$ cat src/rtl/lcd_pkg.sv
// lcd_pkg: shared LCD byte constants, writer FSM states and BCD-to-ASCII helper
package lcd_pkg;
  localparam logic [7:0] ASCII_ZERO = 8'h30;
  localparam logic [7:0] ASCII_COLON = 8'h3A;
  localparam logic [7:0] ASCII_QMARK = 8'h3F;
  localparam logic [7:0] LCD_SET_DDRAM = 8'h80;
  localparam logic [7:0] LCD_LINE2_BASE = 8'h40;
  localparam logic [3:0] ITEM_LAST = 4'd8;
  typedef enum logic [2:0] {IDLE, LOAD, STROBE, WAIT_LOW, WAIT_HIGH} state_t;
  function automatic logic [7:0] bcd_ascii(input logic [3:0] d);
    return d > 4'd9 ? ASCII_QMARK : ASCII_ZERO | {4'd0, d};
  endfunction
endpackage

$ cat src/rtl/lcd_time_writer_if.sv
// lcd_time_writer_if: writer-to-lcd_disp_interface handshake (data, send_data, ins_data out; ready back)
interface lcd_time_writer_if;
  logic [7:0] data;
  logic send_data;
  logic ins_data;
  logic ready;
  modport master(output data, output send_data, output ins_data, input ready);
  modport slave(input data, input send_data, input ins_data, output ready);
endinterface

$ cat src/rtl/lcd_time_item_sel.sv
// lcd_time_item_sel: item index 0-8 + BCD snapshot -> LCD byte (DDRAM address or HH:MM:SS char) and is_char (RS)
module lcd_time_item_sel import lcd_pkg::*; #(
  parameter int START_COL = 4
) (
  input  logic [3:0]  idx,
  input  logic [23:0] snap,
  output logic [7:0]  item_byte,
  output logic        is_char
);
  logic [3:0] digit;
  always_comb begin
    case (idx)
      4'd1: digit = snap[23:20];
      4'd2: digit = snap[19:16];
      4'd4: digit = snap[15:12];
      4'd5: digit = snap[11:8];
      4'd7: digit = snap[7:4];
      default: digit = snap[3:0];
    endcase
    is_char = idx != 4'd0;
    item_byte = !is_char ? (LCD_SET_DDRAM | {4'd0, 4'(START_COL)}) :
                (idx == 4'd3 || idx == 4'd6) ? ASCII_COLON : bcd_ascii(digit);
  end
endmodule

$ cat src/rtl/lcd_time_writer.sv
// lcd_time_writer: snapshots time_bcd on update and writes address + 8 chars through lcd (master), reporting busy/frame_done/err
module lcd_time_writer import lcd_pkg::*; #(
  parameter int START_COL = 4,
  parameter int ACK_TIMEOUT = 1000000
) (
  input  logic                clk,
  input  logic                rst,
  input  logic [23:0]         time_bcd,
  input  logic                update,
  lcd_time_writer_if.master   lcd,
  output logic                busy,
  output logic                frame_done,
  output logic                err
);
  localparam int CW = $clog2(ACK_TIMEOUT + 1);
  state_t state, state_n;
  logic [3:0] idx, idx_n;
  logic [23:0] snap, snap_n;
  logic [CW-1:0] cnt, cnt_n;
  logic [7:0] item_byte, data_n;
  logic is_char, ins_n, send_n, pending, pending_n, busy_n, frame_done_n, err_n;
  lcd_time_item_sel #(.START_COL(START_COL)) u_sel (
    .idx(idx),
    .snap(snap),
    .item_byte(item_byte),
    .is_char(is_char)
  );
  always_ff @(posedge clk or posedge rst)
    if (rst) begin
      state <= IDLE;
      idx <= '0;
      snap <= '0;
      cnt <= '0;
      pending <= 1'b0;
      lcd.data <= '0;
      lcd.ins_data <= 1'b0;
      lcd.send_data <= 1'b0;
      busy <= 1'b0;
      frame_done <= 1'b0;
      err <= 1'b0;
    end else begin
      state <= state_n;
      idx <= idx_n;
      snap <= snap_n;
      cnt <= cnt_n;
      pending <= pending_n;
      lcd.data <= data_n;
      lcd.ins_data <= ins_n;
      lcd.send_data <= send_n;
      busy <= busy_n;
      frame_done <= frame_done_n;
      err <= err_n;
    end
  always_comb begin
    state_n = state;
    idx_n = idx;
    snap_n = snap;
    cnt_n = cnt;
    pending_n = pending | update;
    data_n = lcd.data;
    ins_n = lcd.ins_data;
    send_n = 1'b0;
    busy_n = busy;
    frame_done_n = 1'b0;
    err_n = err;
    case (state)
      IDLE:
        if (update || pending) begin
          state_n = LOAD;
          snap_n = time_bcd;
          pending_n = 1'b0;
          err_n = 1'b0;
          idx_n = '0;
          busy_n = 1'b1;
        end
      LOAD:
        if (lcd.ready) begin
          state_n = STROBE;
          data_n = item_byte;
          ins_n = is_char;
          send_n = 1'b1;
        end
      STROBE: begin
        cnt_n = '0;
        state_n = WAIT_LOW;
      end
      WAIT_LOW:
        if (!lcd.ready) state_n = WAIT_HIGH;
        else if (cnt == CW'(ACK_TIMEOUT - 1)) begin
          err_n = 1'b1;
          busy_n = 1'b0;
          state_n = IDLE;
        end else cnt_n = cnt + CW'(1);
      WAIT_HIGH:
        if (lcd.ready) begin
          if (idx == ITEM_LAST) begin
            frame_done_n = 1'b1;
            busy_n = 1'b0;
            state_n = IDLE;
          end else begin
            idx_n = idx + 4'd1;
            state_n = LOAD;
          end
        end
      default: state_n = IDLE;
    endcase
  end
endmodule

$ cat src/flat_wrapper.sv
// flat-port wrapper written by rule: the top's interface ports become plain ports
module lcd_time_writer_flat import lcd_pkg::*;
#(
  parameter int START_COL = 4,
  parameter int ACK_TIMEOUT = 1000000
)
  (clk, rst, time_bcd, update, busy, frame_done, err, lcd_data, lcd_send_data, lcd_ins_data, lcd_ready);
  lcd_time_writer_if lcd_i ();
  input  logic clk;
  input  logic rst;
  input  logic [23:0] time_bcd;
  input  logic update;
  output logic busy;
  output logic frame_done;
  output logic err;
  output wire logic [$bits(lcd_i.data)-1:0] lcd_data;
  output wire logic [$bits(lcd_i.send_data)-1:0] lcd_send_data;
  output wire logic [$bits(lcd_i.ins_data)-1:0] lcd_ins_data;
  input wire logic [$bits(lcd_i.ready)-1:0] lcd_ready;
  assign lcd_data = lcd_i.data;
  assign lcd_send_data = lcd_i.send_data;
  assign lcd_ins_data = lcd_i.ins_data;
  assign lcd_i.ready = lcd_ready;
  lcd_time_writer #(.START_COL(START_COL), .ACK_TIMEOUT(ACK_TIMEOUT)) u_core (.clk(clk), .rst(rst), .time_bcd(time_bcd), .update(update), .lcd(lcd_i), .busy(busy), .frame_done(frame_done), .err(err));
endmodule
$ cat config.mk
export PLATFORM = asap7
export DESIGN_NAME = lcd_time_writer_flat
export DESIGN_NICKNAME = d
export VERILOG_FILES = /design/src/rtl/lcd_pkg.sv /design/src/rtl/lcd_time_writer_if.sv /design/src/rtl/lcd_time_item_sel.sv /design/src/rtl/lcd_time_writer.sv /design/src/flat_wrapper.sv
export SDC_FILE = /design/constraint.sdc
export NUM_CORES = 1
export LEC_CHECK = 0
export BUFFER_PORTS_ARGS = -buffer_cell BUFx2_ASAP7_75t_R
export CORE_ASPECT_RATIO = 0.8
export CORE_MARGIN = 2
export CORE_UTILIZATION = 58
export CORNER = TC
export DETAILED_ROUTE_END_ITERATION = 10
export PLACE_DENSITY = 0.85
export SETUP_SLACK_MARGIN = 10.0
export SLEW_MARGIN = 20
export SYNTH_ARGS = -nofsm -noshare
export SYNTH_HDL_FRONTEND = slang
export SYNTH_HIERARCHICAL = 1
export SYNTH_MINIMUM_KEEP_SIZE = 0
export SYNTH_SLANG_ARGS = --single-unit
export TNS_END_PERCENT = 5
$ cat constraint.sdc
# times in ps, capacitances in fF
create_clock -name clk -period 520 [get_ports clk]
set_input_delay 26 -clock clk [delete_from_list [all_inputs] [get_ports clk]]
set_output_delay 26 -clock clk [all_outputs]
set_load 5 [all_outputs]
==> impl_metrics.yaml, run 1 <==
outcome:
  status: "finished, final reports clean"
cts:
  root_buffer: "BUFx4"
  cts_resized: 0
  clk_pin_slew_ps: 22
  post-cts-setup-buffer-count: 0
  cts_max_level: 3
  cts_buffer_depth: 2
  cts_buffers: 9
  clk_latency_ps: 63
  cts_sinks: 65
  cts_tree: "built"
pwr:
  power_frac_seq_pct: 33.5
  max-vdd-ir-drop_v: 0.00594
  switching_share_pct: 38.9
  clkPwrFrac_pct: 16.5
  leakage_nw: 47.6
  switchingPower_uw: 259
  pwr-share-comb_pct: 50.0
  power.density_nw_per_um2: 10100
  p_int_uw: 406
global_route:
  grt.total_usage_pct: 6.88
  grt_pass1_vias: 3731
  grt_max_degree: 34
  grt_overflow_total: 0
  grt_pass1_wl_mm: 1.79
synth:
  avgSynthCellArea_um2: 0.137
  yosys_warnings: 34
  ys_ff_latch: 65
  synth_comb_area_leader: "compound AO/OA/AOI/OAI gates"
  syn-instance-count: 412
  synth_xor_area_share_pct: 0.283
  ys_seq_area_share_pct: 43.5
  yosys.area.top_type_share_pct: 43.5
  synth_cell_types: 42
  synthAdderAreaFrac_pct: 0
  synth_compound_area_share_pct: 24.2
  ys_top_cells_by_area: "DFFASRHQNx1, OA21x2, INVx1, OR2x2, OA211x2"
  yosys.area_share.simple_pct: 22.2
  netlist_area_um2: 56.6
  synth_top_area_cell: "DFFASRHQNx1"
sta:
  hold_violations: 0
  clock_skew_ps: 4.90
  fmax_ghz: 2.45
  worst_pin_slew_ps: 171
  period_minus_slack_ps: 408
  max_slew_margin_pct: 46.5
  rsz0062_at_grt: "false"
  finalSetupTns_ps: 0
  period_share_pct: 78.5
  drv_slew: 0
  finalSetupViolCount: 0
cells_and_area:
  final_cell_mix: "INVx1, BUFx2, DFFASRHQNx1, TIEHIx1, OA21x2"
  layout.nets: 561
  mostFrequentLayoutCell: "INVx1"
  antennaDiodeCount: 0
  fin_cells: 602
  area_growth_pct: 16.5
  fin_area_um2: 66.0
  drive_above_1_share_pct: 39.8
  nFillCells: 473
route:
  vias: 4190
  wl_per_cell_um: 1.77
  drc: 0
  via_per_inst: 6.96
  dr.pass1.iters: 4
  wl_mm: 1.06
  drt-initial-drc-count: 96
  ant_nets: 0
setup_path:
  crit_path_start_kind: "flop"
  cpPeakStageDelay_ps: 86
  worst_setup_path_end_kind: "flop"
  path_buf_inv: 0
  cp_cell_sequence: "OR4x1, OR4x1, OR3x1, OA211x2, OA31x2"
  critical-path-top-delay-family: "simple AND/OR/NAND/NOR gates"
  crit_fanout: 21
  path_common_cell: "OR4x1"
  arrival_ps: 465
  worstPathRequired_ps: 577
  critPathKind: "flop to flop"
  slowest_stage: "OR3x1"
floorplanning:
  num_rows: 32
  start_util_pct: 59.8
  die-height_um: 12.8
  die_area_um2: 193
  die_width_um: 15.0
  coreArea_um2: 94.7
  num_io_pins: 41
place:
  portBuffers: 40
  place_congestion: 0.583
  place_area_um2: 62.3
  dp_hpwl_um: 779
  place_inst: 560
worst_hold_path:
  worstHoldPathType: "input port to async pin"
job:
  maxCapViolCount: 0
power groups by stage:
stage	combinational, mW	clock, mW	sequential (mW)
2_1_floorplan	0.301	0	0.220
3_3_place_gp	0.324	0	0.226
3_5_place_dp	0.327	0	0.227
4_1_cts	0.332	0.111	0.223
5_1_grt	0.350	0.115	0.226
6_report	0.333	0.110	0.223
layer usage:
layer,up-vias,routed length (um),share of wire [%],GRT usage (%)
M7,-,0,0,0
M6,0,0,0,0
M5,0,50,4.7,2.68
M4,42,120,11,1.72
M3,326,491,46,12.5
M2,2251,401,38,16.9
M1,1571,-,-,-
flip-flops by register name, summed over array words and instances (netlist names):
register	cells
u_core/busy	1
u_core/idx	4
u_core/pending	1
u_core/lcd.data	8
u_core/state	3
u_core/err	1
u_core/snap	24
u_core/cnt	20
u_core/lcd.send_data	1
u_core/lcd.ins_data	1
u_core/frame_done	1
stage by stage:
step           total power [mW]  hold slack [ps]  util (%)  setup WS, ps
5_1_grt                   0.691             7.80      69.7           104
4_1_cts                   0.665             9.41      69.7           117
6_report                  0.665             6.94      69.7           112
3_3_place_gp              0.549             56.6      65.8           128
2_1_floorplan             0.521             51.3         -           182
3_5_place_dp              0.554             57.6      65.8           121
cell usage after synthesis:
| library cell | number |
|---|---|
| OR5x1 | 3 |
| AND4x1 | 5 |
| OR5x2 | 1 |
| AO32x1 | 2 |
| OR2x2 | 37 |
| OA22x2 | 1 |
| AND2x2 | 12 |
| DFFASRHQNx1 | 65 |
| XOR2x2 | 1 |
| TIELOx1 | 1 |
| AO31x2 | 4 |
| BUFx2 | 14 |
| NOR2x1 | 16 |
| OR4x2 | 2 |
| AO22x1 | 1 |
| OA211x2 | 13 |
| AND3x1 | 16 |
| OR3x1 | 14 |
| AO221x2 | 2 |
| BUFx3 | 3 |
| AOI21x1 | 3 |
| INVx2 | 1 |
| NAND2x1 | 12 |
| AND4x2 | 1 |
| AO211x2 | 2 |
| AND5x1 | 3 |
| OA21x2 | 44 |
| AND2x4 | 1 |
| AO21x1 | 14 |
| NAND2x2 | 1 |
| AO221x1 | 6 |
| NOR3x1 | 1 |
| AO222x2 | 1 |
| OAI21x1 | 4 |
| NAND3x1 | 1 |
| OA31x2 | 4 |
| BUFx6f | 6 |
| TIEHIx1 | 1 |
| AOI211x1 | 1 |
| OAI22x1 | 9 |
| OR4x1 | 9 |
| INVx1 | 74 |
worst register-to-register path: cells and delay by family (launching register included):
family             cells  stage delay, ps
and+or+nand+nor        3             213
DFF                    1              80
AOI/OAI and AO/OA      2             109
timing repair:
item                                    in CTS  in global routing
endpoints found under the hold margin       57                  0
endpoints found under the setup margin       0                  0
hold buffers                                26                  0
logic make-up after synthesis:
logic type / after synthesis
compound gates: 111
simple gates: 135
xor+xnor: 1
other cells: 2
buf+inv: 98
flops: 65
layout make-up:
cell class	instances	area [um^2]	share of cell area, %
repair buffers	69	5.07	7.69
clock buffers	11	1.33	2.01
multi-input cells	247	26.4	40.1
inverters	75	3.31	5.02
well taps	64	1.87	2.83
flip-flops and latches	65	24.6	37.3
tie cells	66	2.89	4.38
clock inverters	5	0.437	0.663
final timing paths:
kind                                   to  cells after the start          start  slack (ps)
max reg2reg                u_core/cnt[15]                      5  u_core/cnt[1]         112
max                        u_core/cnt[15]                      5  u_core/cnt[1]         112
min                        u_core/cnt[17]                      3            rst           7
min reg2reg                 u_core/idx[3]                      1  u_core/idx[3]          57
max in group asynchronous  u_core/snap[7]                      4            rst         388
min in group clk           u_core/pending                      5         update          12
No activity file was read; power rests on OpenSTA's default activity.
==> inputs of run 2 (changes only) <==
CORE_UTILIZATION = 54   (was 58)
PLACE_DENSITY = 0.83   (was 0.85)
clock period = 365 ps   (was 520 ps; I/O delays follow)
==> run 2 against run 1 <==
Effect of this change:
- core utilization is 4.0 points lower
- critical path depth is the same
- sequential power rose by 41%
- fmax rose by 15%
- total power up 42%
- worst setup slack lost 100 ps
- critical path type unchanged
- largest power group unchanged
==> impl_metrics.yaml, run 2 (synthesis gave the netlist of run 1 again) <==
route:
  wl_mm: 1.10
  wl_per_cell_um: 1.79
  dr.pass1.iters: 4
  drt-initial-drc-count: 127
  vias: 4203
  ant_nets: 0
  via_per_inst: 6.86
  drc: 0
floorplanning:
  die_area_um2: 203
  num_rows: 33
  start_util_pct: 55.8
  die_width_um: 15.4
  num_io_pins: 41
  coreArea_um2: 102
  die-height_um: 13.2
global_route:
  grt_pass1_wl_mm: 1.79
  grt_pass1_vias: 3757
  grt_util_m4_pct: 2.20
  grt_max_degree: 66
  m3_usage_pct: 12.3
  grt_overflow_total: 0
  busiest_layer: "M2"
  grt.total_usage_pct: 6.61
  grtUsagem2_pct: 15.8
setup_path:
  worst_setup_path_end_kind: "flop"
  worstPathRequired_ps: 409
  arrival_ps: 397
  worstReg2RegEnd: "u_core/cnt[11]"
  ff2ff_path_depth: 5
  r2r_slack_ps: 11
  r2r-start: "u_core/cnt[4]"
  critPathKind: "flop to flop"
  crit_fanout: 11
  crit_path_start_kind: "flop"
pwr:
  power.density_nw_per_um2: 14100
  clkPwrFrac_pct: 15.2
  switchingPower_uw: 367
  power_frac_seq_pct: 33.3
  pwr-share-comb_pct: 51.5
  total_power_uw: 943
  switching_share_pct: 38.9
  max-vdd-ir-drop_v: 0.00366
  p_int_uw: 576
  leakage_nw: 49.2
sta:
  drv_slew: 0
  fin_ws_ps: 11.1
  finalSetupViolCount: 0
  fmax_ghz: 2.83
  hold_violations: 0
  period_minus_slack_ps: 354
  worst_pin_slew_ps: 207
  finalSetupTns_ps: 0
  clock_skew_ps: 4.53
  period_share_pct: 97.0
  whs_ps: 3.74
  rsz0062_at_grt: "true"
  max_slew_margin_pct: 35.4
place:
  dp_hpwl_um: 813
  place_congestion: 0.568
  portBuffers: 40
  place_area_um2: 63.2
  post-place-ws_ps: 18.1
cts:
  clk_latency_ps: 63
  cts_buffers: 9
  post-cts-setup-buffer-count: 0
  cts_max_level: 3
  cts_tree: "built"
  root_buffer: "BUFx4"
  cts_sinks: 65
  cts_buffer_depth: 2
  clk_pin_slew_ps: 22
cells_and_area:
  largestRegisters: "u_core/snap x24, u_core/cnt x20, u_core/lcd.data x8"
  area_growth_pct: 17.8
  layout.nets: 570
  fin_area_um2: 66.7
  mostFrequentLayoutCell: "INVx1"
  nFillCells: 512
  regArea_um2: 24.6
  multi_input_area_um2: 26.4
  antennaDiodeCount: 0
  regMostFlops: "u_core/snap"
  final_cell_mix: "INVx1, BUFx2, DFFASRHQNx1, TIEHIx1, OA21x2"
  largest_register_ffs: 24
  drive_above_1_share_pct: 41.0
worst_hold_path:
  hold_end: "u_core/pending"
  min-delay-start: "update"
  min_delay_path_depth: 5
  worstHoldPathType: "input port to flop"
job:
  maxCapViolCount: 0
outcome:
  status: "finished, final reports clean"
## run 2: power by group through the flow
stage	registers [mW]	clock network [mW]	logic, mW
2_1_floorplan	0.314	0	0.429
3_3_place_gp	0.318	0	0.472
3_5_place_dp	0.319	0	0.479
4_1_cts	0.314	0.144	0.485
5_1_grt	0.318	0.149	0.511
6_report	0.314	0.143	0.486
## run 2: layer usage
layer | part of all wire [%] | wire length (um) | up-vias
M7 | 0 | 0 | -
M3 | 47 | 512 | 277
M6 | 0 | 0 | 0
M4 | 11 | 124 | 36
M5 | 3.9 | 43 | 0
M1 | - | - | 1589
M2 | 38 | 419 | 2301
## run 2: repair_timing
item,CTS,global route
hold buffers,25,0
endpoints found under the setup margin,0,7
hold endpoints to repair,26,0
gates resized for setup,0,1
## run 2: final cells by class
class	count	area share (%)
inverters	75	4.99
tie cells	66	4.33
repair buffers	78	8.81
clock buffers	12	1.90
clock inverters	4	0.481
flip-flops and latches	65	37.0
multi-input cells	247	39.6
well taps	66	2.89
## run 2: worst max-delay path: stages (launching register included)
cell	delay (ps)
DFFASRHQNx1	79
OR2x2	37
OR5x1	51
OR4x2	61
NAND2x1	57
OA31x2	47
## run 2: stage by stage
stage / util (%) / std cells
global placement: 62.3 / 572
finish: 65.7 / 613
detailed placement: 62.3 / 572
global route: 65.7 / 613
floorplan: - / 476
CTS: 65.7 / 613
## run 2: how the worst max path moves through the flow
stage                     slack [ps]                  to  cells after the start     startpoint
final                             11      u_core/cnt[11]                      5  u_core/cnt[4]
after global routing               7      u_core/cnt[11]                      5  u_core/cnt[4]
after CTS                         16      u_core/cnt[11]                      5  u_core/cnt[4]
after detailed placement          18      u_core/cnt[10]                      5  u_core/cnt[4]
after global placement            21      u_core/cnt[10]                      5  u_core/cnt[4]
after floorplan                   27  u_core/lcd.data[0]                      9  u_core/idx[0]
==> inputs of run 3 (changes only) <==
CORE_UTILIZATION = 53   (was 54)
SYNTH_HIERARCHICAL = default   (was 1)
SYNTH_MINIMUM_KEEP_SIZE = default   (was 0)
==> run 3 against run 2 <==
Effect of this change:
- die area down 7.3%
- fmax grew 6.3%
- sequential share of layout area grew 0.73 points
- core utilization increased by 3.3 points
- largest cell class is now sequential cells
- clock skew is 0.27 ps lower
- clock power fell by 4%
- critical endpoint is now u_core.idx[3]
- via count is 10% lower
- sequential power hardly changed
- critical path type unchanged
==> impl_metrics.yaml, run 3 <==
place:
  post-place-ws_ps: 43.9
  place_congestion: 0.560
  portBuffers: 39
  dp_hpwl_um: 708
cts:
  clk_pin_slew_ps: 24
  post-cts-setup-buffer-count: 0
  cts_max_level: 3
  cts_buffer_depth: 2
  cts_tree: "built"
  cts_resized: 0
  cts_sinks: 62
  cts_buffers: 9
  clk_latency_ps: 63
  root_buffer: "BUFx4"
synth:
  synth_ff_type: "DFFASRHQNx1"
  async_flop_share_pct: 100
  synth_commonest_cells: "DFFASRHQNx1, NAND2x1, OA21x2"
  synth.most_common_cell: "DFFASRHQNx1"
  ys_ff_latch: 62
  ys_seq_area_share_pct: 47.0
  ys_top_cells_by_area: "DFFASRHQNx1, OA21x2, NAND2x1, OR3x1, OR4x1"
  synth_top_area_cell: "DFFASRHQNx1"
  synth_cell_types: 42
  yosys.area.top_type_share_pct: 47.0
  avgSynthCellArea_um2: 0.147
  yosys_warnings: 1
  netlist_area_um2: 50.0
  syn-instance-count: 341
sta:
  fmax_ghz: 3.00
  max_slew_margin_pct: 63.0
  fin_ws_ps: 32.1
  period_share_pct: 91.2
  finalSetupTns_ps: 0
  hold_violations: 0
  rsz0062_at_grt: "false"
  worst_pin_slew_ps: 118
  finalSetupViolCount: 0
  clock_skew_ps: 4.26
  period_minus_slack_ps: 333
  drv_slew: 0
setup_path:
  worstPathRequired_ps: 410
  crit_fanout: 13
  critPathKind: "flop to flop"
  arrival_ps: 378
  crit_path_start_kind: "flop"
  worst_setup_path_end_kind: "flop"
cells_and_area:
  drive_above_1_share_pct: 41.9
  largest_register_ffs: 24
  layout.nets: 524
  largestRegisters: "u_core.snap x24, u_core.cnt x20, u_core.lcd.data x6"
  area_growth_pct: 24.8
  mostFrequentLayoutCell: "BUFx2"
  regMostFlops: "u_core.snap"
  antennaDiodeCount: 0
  final_cell_mix: "BUFx2, DFFASRHQNx1, TIEHIx1, NAND2x1, OA21x2"
  utilization_pct: 69.0
pwr:
  max-vdd-ir-drop_v: 0.00608
  leakage_nw: 44.8
  power.density_nw_per_um2: 13500
route:
  maxUsedRoutingLayer: "M5"
  drc: 0
  wl_m4_um: 106
  drt-initial-drc-count: 93
  wl_per_cell_um: 1.78
  vias: 3764
  wl_mm: 1.00
  dr.pass1.iters: 3
  via_per_inst: 6.69
  wl_m2_um: 383
  wl_m3_um: 488
  ant_nets: 0
worst_hold_path:
  worstHoldPathType: "input port to flop"
global_route:
  grt_max_degree: 52
  grt.total_usage_pct: 6.46
  grt_pass1_vias: 3445
  grt_pass1_wl_mm: 1.64
  grt_overflow_total: 0
outcome:
  status: "finished, final reports clean"
floorplanning:
  start_util_pct: 55.3
  die_area_um2: 188
  die_width_um: 14.9
  num_io_pins: 41
  num_rows: 31
  coreArea_um2: 90.4
  die-height_um: 12.7
job:
  maxCapViolCount: 0
-- run 3: cell count changes after synthesis, moves of 5 or more --
cell	change
OR2x2	-35
OR4x1	+7
OA21x2	-6
NAND2x1	+27
AND2x2	+5
INVx1	-45
OAI22x1	-7
XNOR2x2	+6
OR3x1	+11
NOR2x1	-7
AND3x1	-9
-- run 3: cells by family (layout without fill, tap and decap cells) --
kind of cell              count (synthesis)  in the layout  share of synthesized area (%)
buffers and inverters                    51            150                           6.13
AOI/OAI and AO/OA                        85             85                           18.8
other                                     2             63                          0.175
xor gates and xnor gates                 12             12                           3.88
DFF                                      62             62                           47.0
and+or+nand+nor                         129            129                           24.0
-- run 3: repair_timing --
| action | 4_1_cts | 5_1_grt |
|---|---|---|
| endpoints found under the setup margin | 0 | 0 |
| endpoints found under the hold margin | 47 | 0 |
| hold buffers | 53 | 0 |
-- run 3: final timing paths --
path | slack, ps | endpoint | from | depth (start not counted)
worst max-delay path | 32 | u_core.idx[3] | u_core.idx[0] | 6
worst min-delay path | 8 | u_core.state[2] | lcd_ready | 4
worst max register to register | 32 | u_core.idx[3] | u_core.idx[0] | 6
worst min register to register | 57 | u_core.lcd.data[1] | u_core.lcd.data[1] | 1
max in group asynchronous | 272 | u_core.lcd.data[0] | rst | 5
min in group asynchronous | 8 | u_core.cnt[18] | rst | 4
-- run 3: layout make-up --
class,instances,area (um^2)
flip-flops and latches,62,23.5
repair buffers,103,8.05
inverters,31,1.41
clock buffers,9,0.919
clock inverters,7,0.598
fillers,425,28.0
well taps,62,1.81
multi-input cells,226,23.3
tie cells,63,2.76
-- run 3: metal layers --
layer / vias to the layer above / GRT usage [%]
M2: 2070 / 14.5
M3: 242 / 12.5
M5: 0 / 2.12
M7: - / 0
M4: 33 / 2.48
M1: 1419 / -
M6: 0 / 0
-- run 3: power by group --
group	leakage [nW]	switching, mW	internal (mW)	total, mW
logic	32.7	0.200	0.191	0.391
clock network	1.76	0.0837	0.0535	0.137
registers	10.3	0.0570	0.257	0.314
total	44.8	0.341	0.501	0.842
-- run 3: through the flow --
step | total power, mW | hold slack, ps | area [um^2] | std cells
floorplan | 0.645 | 25.0 | 52.6 | 402
global placement | 0.688 | 45.4 | 56.5 | 492
detailed placement | 0.696 | 44.8 | 57.0 | 494
CTS | 0.840 | 5.75 | 62.4 | 563
global route | 0.869 | 5.62 | 62.4 | 563
finish | 0.842 | 7.91 | 62.4 | 563
-- run 3: worst max-delay path, stage by stage (launching register included) --
cell and delay [ps]:
DFFASRHQNx1 105, AND2x2 43, AND5x1 27, OR4x1 45
OR4x1 43, XNOR2x2 31, AND2x2 19
